`src/rtl/rv32_pipeline_ctrl.sv`:
```
// Pipeline sequencer for the 5-stage RV32 core: derives per-stage stall and
// flush controls and sequences fence drains and post-trap redirect bubbles.
module rv32_pipeline_ctrl #(
  parameter int FENCE_DRAIN_CYCLES = 3,
  parameter int TRAP_HOLD_CYCLES   = 2
) (
  input  logic       clk,
  input  logic       reset,
  input  logic       dec_valid,
  input  logic [4:0] dec_rs1,
  input  logic       dec_rs1_read,
  input  logic [4:0] dec_rs2,
  input  logic       dec_rs2_read,
  input  logic       dec_mem_fence,
  input  logic       ex_valid,
  input  logic [4:0] ex_rd,
  input  logic       ex_rd_write,
  input  logic       ex_mem_read,
  input  logic       ex_branch_mispredict,
  input  logic       mem_trap,
  input  logic       fetch_wait,
  input  logic       data_wait,
  output logic       fetch_stall,
  output logic       decode_stall,
  output logic       execute_stall,
  output logic       mem_stall,
  output logic       fetch_flush,
  output logic       decode_flush,
  output logic       execute_flush,
  output logic       mem_flush,
  output logic       writeback_flush
);

  typedef enum logic [1:0] {
    IDLE      = 2'd0,
    FENCE     = 2'd1,
    TRAP_HOLD = 2'd2
  } state_t;

  localparam logic [3:0] FENCE_LOAD = 4'(FENCE_DRAIN_CYCLES - 1);
  localparam logic [3:0] TRAP_LOAD  = 4'(TRAP_HOLD_CYCLES - 1);

  state_t     state, state_next;
  logic [3:0] cnt, cnt_next;
  logic       load_use, fence_entry, fence_hold;

  assign load_use = dec_valid & ex_valid & ex_mem_read & ex_rd_write & (ex_rd != 5'd0) &
                    ((dec_rs1_read & (dec_rs1 == ex_rd)) | (dec_rs2_read & (dec_rs2 == ex_rd)));
  assign fence_entry = (state == IDLE) & dec_valid & dec_mem_fence;
  assign fence_hold  = fence_entry | ((state == FENCE) & (cnt != 4'd0));

  // NOTE: sequential state uses non-blocking assignments so every register
  // samples the pre-edge values regardless of block ordering.
  always_ff @(posedge clk) begin
    if (reset) begin
      state <= IDLE;
      cnt   <= 4'd0;
    end else begin
      state <= state_next;
      cnt   <= cnt_next;
    end
  end

  // NOTE: every output and next-state value gets a default first so no path
  // through the priority chain can infer a latch.
  always_comb begin
    fetch_stall     = 1'b0;
    decode_stall    = 1'b0;
    execute_stall   = 1'b0;
    mem_stall       = 1'b0;
    fetch_flush     = 1'b0;
    decode_flush    = 1'b0;
    execute_flush   = 1'b0;
    mem_flush       = 1'b0;
    writeback_flush = 1'b0;
    state_next      = state;
    cnt_next        = cnt;

    if (reset) begin
      fetch_flush     = 1'b1;
      decode_flush    = 1'b1;
      execute_flush   = 1'b1;
      mem_flush       = 1'b1;
      writeback_flush = 1'b1;
    end else if (data_wait) begin
      // Whole pipe frozen; a coincident trap is taken once the bus responds.
      fetch_stall     = 1'b1;
      decode_stall    = 1'b1;
      execute_stall   = 1'b1;
      mem_stall       = 1'b1;
      writeback_flush = 1'b1;
    end else if (mem_trap) begin
      fetch_flush   = 1'b1;
      decode_flush  = 1'b1;
      execute_flush = 1'b1;
      mem_flush     = 1'b1;
      state_next    = TRAP_HOLD;
      cnt_next      = TRAP_LOAD;
    end else if (state == TRAP_HOLD) begin
      fetch_flush  = 1'b1;
      decode_flush = 1'b1;
      if (cnt == 4'd0) state_next = IDLE;
      else             cnt_next   = cnt - 4'd1;
    end else if (ex_branch_mispredict) begin
      // Any fence in decode is squashed by the redirect, so drop the drain.
      fetch_flush  = 1'b1;
      decode_flush = 1'b1;
      state_next   = IDLE;
    end else if (fence_hold || load_use) begin
      fetch_stall   = 1'b1;
      decode_stall  = 1'b1;
      execute_flush = 1'b1;
      if (fence_entry) begin
        state_next = FENCE;
        cnt_next   = FENCE_LOAD;
      end else if ((state == FENCE) && (cnt != 4'd0)) begin
        cnt_next = cnt - 4'd1;
      end
    end else if (state == FENCE) begin
      // Release cycle: the fence moves on to execute at the next edge.
      state_next  = IDLE;
      fetch_flush = fetch_wait;
    end else if (fetch_wait) begin
      fetch_flush = 1'b1;
    end
  end

endmodule

```
`config.mk`:
```
export PLATFORM = asap7
export DESIGN_NAME = rv32_pipeline_ctrl
export DESIGN_NICKNAME = d
export VERILOG_FILES = /design/src/rtl/rv32_pipeline_ctrl.sv
export SDC_FILE = /design/constraint.sdc
export NUM_CORES = 1
export LEC_CHECK = 0
export BUFFER_PORTS_ARGS = -buffer_cell BUFx2_ASAP7_75t_R
export CORE_MARGIN = 0.75
export CORE_UTILIZATION = 47
export CORNER = BC
export CTS_CLUSTER_SIZE = 8
export DETAILED_ROUTE_END_ITERATION = 6
export PLACE_DENSITY = 0.85
export SKIP_LAST_GASP = 1
export SLEW_MARGIN = 25
export SYNTH_ARGS = -nofsm -noshare
export SYNTH_HDL_FRONTEND = slang
export SYNTH_SLANG_ARGS = --single-unit
```
`constraint.sdc`:
```
# times in ps, capacitances in fF
create_clock -name clk -period 195 [get_ports clk]
set_input_delay 19.5 -clock clk [delete_from_list [all_inputs] [get_ports clk]]
set_output_delay 19.5 -clock clk [all_outputs]
set_load 2 [all_outputs]
```
==> impl_metrics.py, run 1 <==
metrics = {
    "hold_path": {
        "worstHoldStart": "reset",
        "min_path_type": "in -> reg",
        "min_to": "cnt[1]",
        "holdPathStages": 2,
    },
    "logic_synthesis": {
        "yosysWarnings": 1,
        "ys_types": 27,
        "ys_ff_latch": 6,
        "syn_nets": 112,
        "syn_avg_cell_area_um2": 0.117,
        "yosysSeqAreaShare_pct": 17.8,
        "postSynthCellCount": 84,
        "netlist_area_um2": 9.86,
    },
    "floorplanning": {
        "die_w_um": 6.08,
        "dieArea_um2": 37.0,
        "io_pins": 37,
        "core_um2": 19.6,
        "rows": 16,
        "start_util_pct": 50.3,
        "die_h_um": 6.08,
    },
    "detailed_routing": {
        "drt_iter0_drc": 8,
        "drc": 0,
        "viasPerCell": 5.89,
        "vias": 942,
        "first_pass_iters": 2,
        "wl_um": 229,
        "m2_length_um": 84,
        "m4_length_um": 20,
        "wire_per_inst_um": 1.43,
        "ant_nets": 0,
        "top_layer_used": "M5",
        "routed-wl-m3_um": 111,
    },
    "final_layout": {
        "area_growth_pct": 43.2,
        "drive_gt1_share_pct": 60.2,
        "diodes": 0,
        "final_nets": 158,
        "multi_input_area_um2": 7.39,
        "seq_area_um2": 1.75,
        "nFillCells": 104,
    },
    "placement": {
        "post-place-ws_ps": -1.35,
        "hpwl_um": 195,
        "port_buffers": 36,
        "routabilityCongestion": 0.532,
    },
    "power_and_ir_drop": {
        "power.density_mw_per_mm2": 12600,
        "irDropWorstVdd_uv": 4250,
        "power_w": 0.000177,
        "p_leak_nw": 9.43,
    },
    "timing": {
        "maxSlewHeadroom_pct": 88.1,
        "fin_skew_ps": 1.26,
        "grt_setup_unrepaired": "true",
        "post-route-period-util_pct": 106,
        "fmax_mhz": 4830,
        "worstMarginPinSlew_ps": 37.9,
        "finalSetupTns_ps": -40.0,
        "setup_viol": 4,
        "finalMaxSlewViolations": 0,
        "worst_slack_ps": -12.2,
        "hold_viol": 0,
        "period_minus_slack_ps": 207,
        "hold_ws_ps": 9.03,
    },
    "worst_setup_path": {
        "start_kind": "flop",
        "crit_top_cell": "NOR2x1",
        "regToRegEndpoint": "state[0]",
        "required_ps": 176,
        "r2r_start": "cnt[0]",
        "reg2reg_slack_ps": 12,
        "crit_path_max_incr_delay_ps": 40,
        "slowest_stage": "DFFHQNx1",
        "worstPathCellList": "AND4x2 -> NOR3x1 -> OR2x2 -> AO21x2 -> NOR2x1 -> NOR2x1 -> BUFx3",
        "cp.arrival_ps": 188,
        "crit_type": "reg -> out",
        "reg2reg_depth": 8,
        "crit_fanout": 3,
        "endpoint_kind": "output pin",
    },
    "outcome": {
        "violations": "setup timing",
        "status": "finished, violations left",
    },
    "clock_network": {
        "clk_latency_ps": 26,
        "path_clk_slew_ps": 10,
        "htreeDepth": 1,
        "cts_made_buffers": 3,
        "cts-root-buf": "BUFx2",
        "cts_tree": "built",
        "cts_buffer_depth": 2,
        "clkSinkCount": 6,
    },
    "job": {
        "drv_cap": 0,
    },
    "global_route": {
        "grt_overflow_total": 0,
        "grt_max_degree": 8,
        "grtUsageTotal_pct": 8.18,
        "first_global_vias": 963,
        "grt_pass1_wl_um": 371,
    },
}
==> per-stage QoR <==
stage / util, % / instances / instance area, um2
global placement: 68.4 / 152 / 13.4
global route: 72.0 / 160 / 14.1
floorplan: - / 84 / 9.86
detailed placement: 68.4 / 152 / 13.4
CTS: 71.4 / 159 / 14.0
finish: 72.0 / 160 / 14.1
==> critical path: cells and delay by family (launching register included) <==
family	cells	cell delay, ps
DFF	1	40
buffers and inverters	1	16
AOI/OAI and AO/OA	1	21
and+or+nand+nor	5	83
==> report_power, final <==
group,internal (W),switching (W),leakage [nW]
Combinational,0.0000495,0.0000383,8.32
Sequential,0.0000503,0.00000189,0.979
Clock,0.0000204,0.0000168,0.130
==> registers in the layout, summed over array words and instances, names as in the netlist <==
signal / cells
state: 2
cnt: 4
==> synthesized netlist by cell type <==
cell type,instances,area [um2]
AND4x1,2,0.204
OAI21x1,3,0.350
XNOR2x2,10,1.60
AO32x1,2,0.233
AND3x1,6,0.525
AOI221x1,1,0.204
OR4x1,2,0.204
BUFx2,3,0.219
OR3x1,2,0.175
NOR3x1,1,0.160
AO21x2,2,0.204
OA211x2,1,0.117
AND4x2,3,0.350
BUFx6f,1,0.146
AOI211x1,1,0.175
AND5x1,1,0.117
AO21x1,5,0.437
AND2x2,5,0.437
NAND2x1,3,0.262
AOI21x1,2,0.233
OR5x1,1,0.117
OR2x2,3,0.262
DFFHQNx1,6,1.75
NAND3x1,1,0.160
INVx1,8,0.350
OA21x2,5,0.510
NOR2x1,4,0.350
==> repair_timing <==
item	CTS	global route
cloned	0	0
setup buffers	4	1
resized for setup	2	2
endpoints found under the setup margin	4	4
pin swaps	4	1
hold buffers	0	0
==> routing by layer <==
metal  track usage (%)  vias up
M7                   0        -
M6                   0        0
M5                3.59        0
M4                3.46       18
M3                16.1       61
M2                16.9      475
M1                   -      388
==> worst max path at each step <==
stage                     startpoint     endpoint  slack, ps  cells after the start
after floorplan               cnt[0]  fetch_stall        0.8                      7
after global placement        cnt[1]  fetch_flush          1                      7
after detailed placement      cnt[1]  fetch_flush         -1                      7
after CTS                     cnt[0]  fetch_flush        -10                      7
after global routing          cnt[0]  fetch_stall        -19                      7
final                         cnt[0]  fetch_stall        -12                      7
==> logic make-up (layout without fill, tap and decap cells) <==
family,after synthesis,count (layout),synth area share (%)
compound gates,22,22,25.0
xor+xnor,10,10,16.3
buf+inv,12,56,7.25
flops,6,6,17.8
simple gates,34,34,33.7
==> placed cells by master, fill, tap and decap left out, types with 3 or more instances in the layout <==
| cell type | n |
|---|---|
| NOR2x1 | 4 |
| BUFx2 | 35 |
| NAND2x1 | 3 |
| AO21x1 | 5 |
| AND4x2 | 3 |
| OAI21x1 | 3 |
| OR2x2 | 3 |
| XNOR2x2 | 10 |
| AND3x1 | 6 |
| DFFHQNx1 | 6 |
| BUFx3 | 13 |
| OA21x2 | 5 |
| AND2x2 | 5 |
| INVx1 | 8 |
==> area by class of cell <==
type                       count  area share (%)
tap                           32            6.61
timing repair buffer          45            24.6
sequential                     6            12.4
clock buffer                   3            1.55
inverter                       8            2.48
multi-input combinational     66            52.4
Power figures use the tool's default switching activity.
==> run 2, diff against run 1 <==
--- a/config.mk
+++ b/config.mk
@@ -7,7 +7,7 @@
 export LEC_CHECK = 0
 export BUFFER_PORTS_ARGS = -buffer_cell BUFx2_ASAP7_75t_R
 export CORE_MARGIN = 0.75
-export CORE_UTILIZATION = 47
+export CORE_UTILIZATION = 50
 export CORNER = BC
 export CTS_CLUSTER_SIZE = 8
 export DETAILED_ROUTE_END_ITERATION = 6
==> constraint.sdc (replaced) <==
# times in ps, capacitances in fF
create_clock -name clk -period 270 [get_ports clk]
set_input_delay 27 -clock clk [delete_from_list [all_inputs] [get_ports clk]]
set_output_delay 27 -clock clk [all_outputs]
set_load 2 [all_outputs]
==> impl_metrics.py, run 2 (same netlist as run 1, synthesis figures left out) <==
metrics = {
    "outcome": {
        "status": "finished, final reports clean",
    },
    "timing": {
        "setup_viol": 0,
        "period_minus_slack_ps": 235,
        "grt_setup_unrepaired": "false",
        "worst_slack_ps": 35.1,
        "finalSetupTns_ps": 0,
        "worstMarginPinSlew_ps": 37.5,
        "finalMaxSlewViolations": 0,
        "fin_skew_ps": 0.982,
        "post-route-period-util_pct": 87.0,
        "hold_ws_ps": 16.0,
        "maxSlewHeadroom_pct": 88.3,
        "hold_viol": 0,
        "fmax_mhz": 4260,
    },
    "clock_network": {
        "cts_buffer_depth": 2,
        "clkSinkCount": 6,
        "cts-root-buf": "BUFx2",
        "path_clk_slew_ps": 9,
        "cts_tree": "built",
        "hold_buffers": 0,
        "postCtsSetupRepairBufs": 0,
        "cts_resized": 0,
        "htreeDepth": 1,
        "cts_made_buffers": 3,
        "clk_latency_ps": 26,
    },
    "floorplanning": {
        "core_um2": 19.1,
        "die_w_um": 5.94,
        "dieArea_um2": 35.3,
        "die_h_um": 5.94,
        "start_util_pct": 51.5,
        "rows": 16,
        "io_pins": 37,
    },
    "final_layout": {
        "nFillCells": 130,
        "finalCoreUtilization_pct": 69.4,
        "diodes": 0,
        "regMostFlops": "cnt",
        "stdcell_count": 151,
        "area_growth_pct": 34.6,
        "drive_gt1_share_pct": 57.1,
        "final_common_cell": "BUFx2",
        "largestRegisters": "cnt: 4 flops, state: 2 flops",
        "largest_reg_flops": 4,
        "final_nets": 149,
        "final_cell_mix": "39 x BUFx2, 10 x XNOR2x2, 8 x INVx1",
    },
    "placement": {
        "place_inst": 148,
        "routabilityCongestion": 0.537,
        "hpwl_um": 188,
        "post-place-ws_ps": 64.1,
        "port_buffers": 36,
    },
    "detailed_routing": {
        "m2_length_um": 76,
        "drt_iter0_drc": 4,
        "first_pass_iters": 2,
        "vias": 909,
        "routed-wl-m3_um": 96,
        "wl_um": 209,
        "wire_per_inst_um": 1.38,
        "drc": 0,
        "viasPerCell": 6.02,
        "m4_length_um": 19,
        "ant_nets": 0,
    },
    "power_and_ir_drop": {
        "p_int_w": 0.0000823,
        "p_sw_share_pct": 32.4,
        "irDropWorstVdd_uv": 3090,
        "p_leak_nw": 8.41,
        "power_frac_seq_pct": 32.1,
        "clockPowerShare_pct": 21.8,
        "power.density_mw_per_mm2": 9170,
        "combPwrFrac_pct": 46.1,
        "power_switching_w": 0.0000394,
    },
    "job": {
        "drv_cap": 0,
    },
    "worst_setup_path": {
        "cp.arrival_ps": 208,
        "required_ps": 243,
        "start_kind": "flop",
        "crit_fanout": 5,
        "crit_type": "reg -> out",
        "endpoint_kind": "output pin",
    },
    "global_route": {
        "grt_overflow_total": 0,
        "grt_max_degree": 8,
        "grtUsageTotal_pct": 8.50,
        "first_global_vias": 949,
        "grt_pass1_wl_um": 379,
    },
    "hold_path": {
        "min_path_type": "in -> reg",
    },
}
-- run 2: power by group through the flow --
stage                     Combinational (W)   Clock, W  Sequential, W
after detailed placement          0.0000561          0      0.0000398
after global placement            0.0000555          0      0.0000397
final                             0.0000561  0.0000265      0.0000390
after global routing              0.0000588  0.0000287      0.0000392
after floorplan                   0.0000409          0      0.0000395
after CTS                         0.0000562  0.0000266      0.0000390
-- run 2: worst paths after layout --
| kind | startpoint | end | slack, ps | cells past startpoint |
|---|---|---|---|---|
| setup / recovery | cnt[1] | fetch_flush | 35 | 7 |
| hold / removal | reset | cnt[1] | 16 | 2 |
| setup reg to reg | cnt[1] | state[0] | 85 | 6 |
| hold reg to reg | cnt[1] | cnt[1] | 47 | 1 |
-- run 2: area by class of cell --
class	instances	area (um2)	area share [%]
multi-input cells	66	7.39	55.7
repair buffers	36	2.62	19.8
inverters	8	0.350	2.64
clock buffers	3	0.219	1.65
well taps	32	0.933	7.03
flip-flops and latches	6	1.75	13.2
-- run 2: metrics by stage --
step	cell area [um2]	total power, W
4_1_cts	13.3	0.000122
6_report	13.3	0.000122
2_1_floorplan	9.86	0.0000804
3_3_place_gp	13.0	0.0000952
5_1_grt	13.3	0.000127
3_5_place_dp	13.0	0.0000959
-- run 2: worst max-delay path: stages, from the launching register on --
cell      delay (ps)
DFFHQNx1          48
AND4x2            33
NOR3x1            14
OR2x2             21
AO21x2            23
NOR2x1            12
AO21x1            15
BUFx2             15
-- run 2: per-layer routing --
layer / global-route usage, % / part of all wire (%)
M2: 17.7 / 36
M3: 16.0 / 46
M4: 2.96 / 9.1
M5: 5.13 / 7.7
M6: 0 / 0
M7: 0 / 0
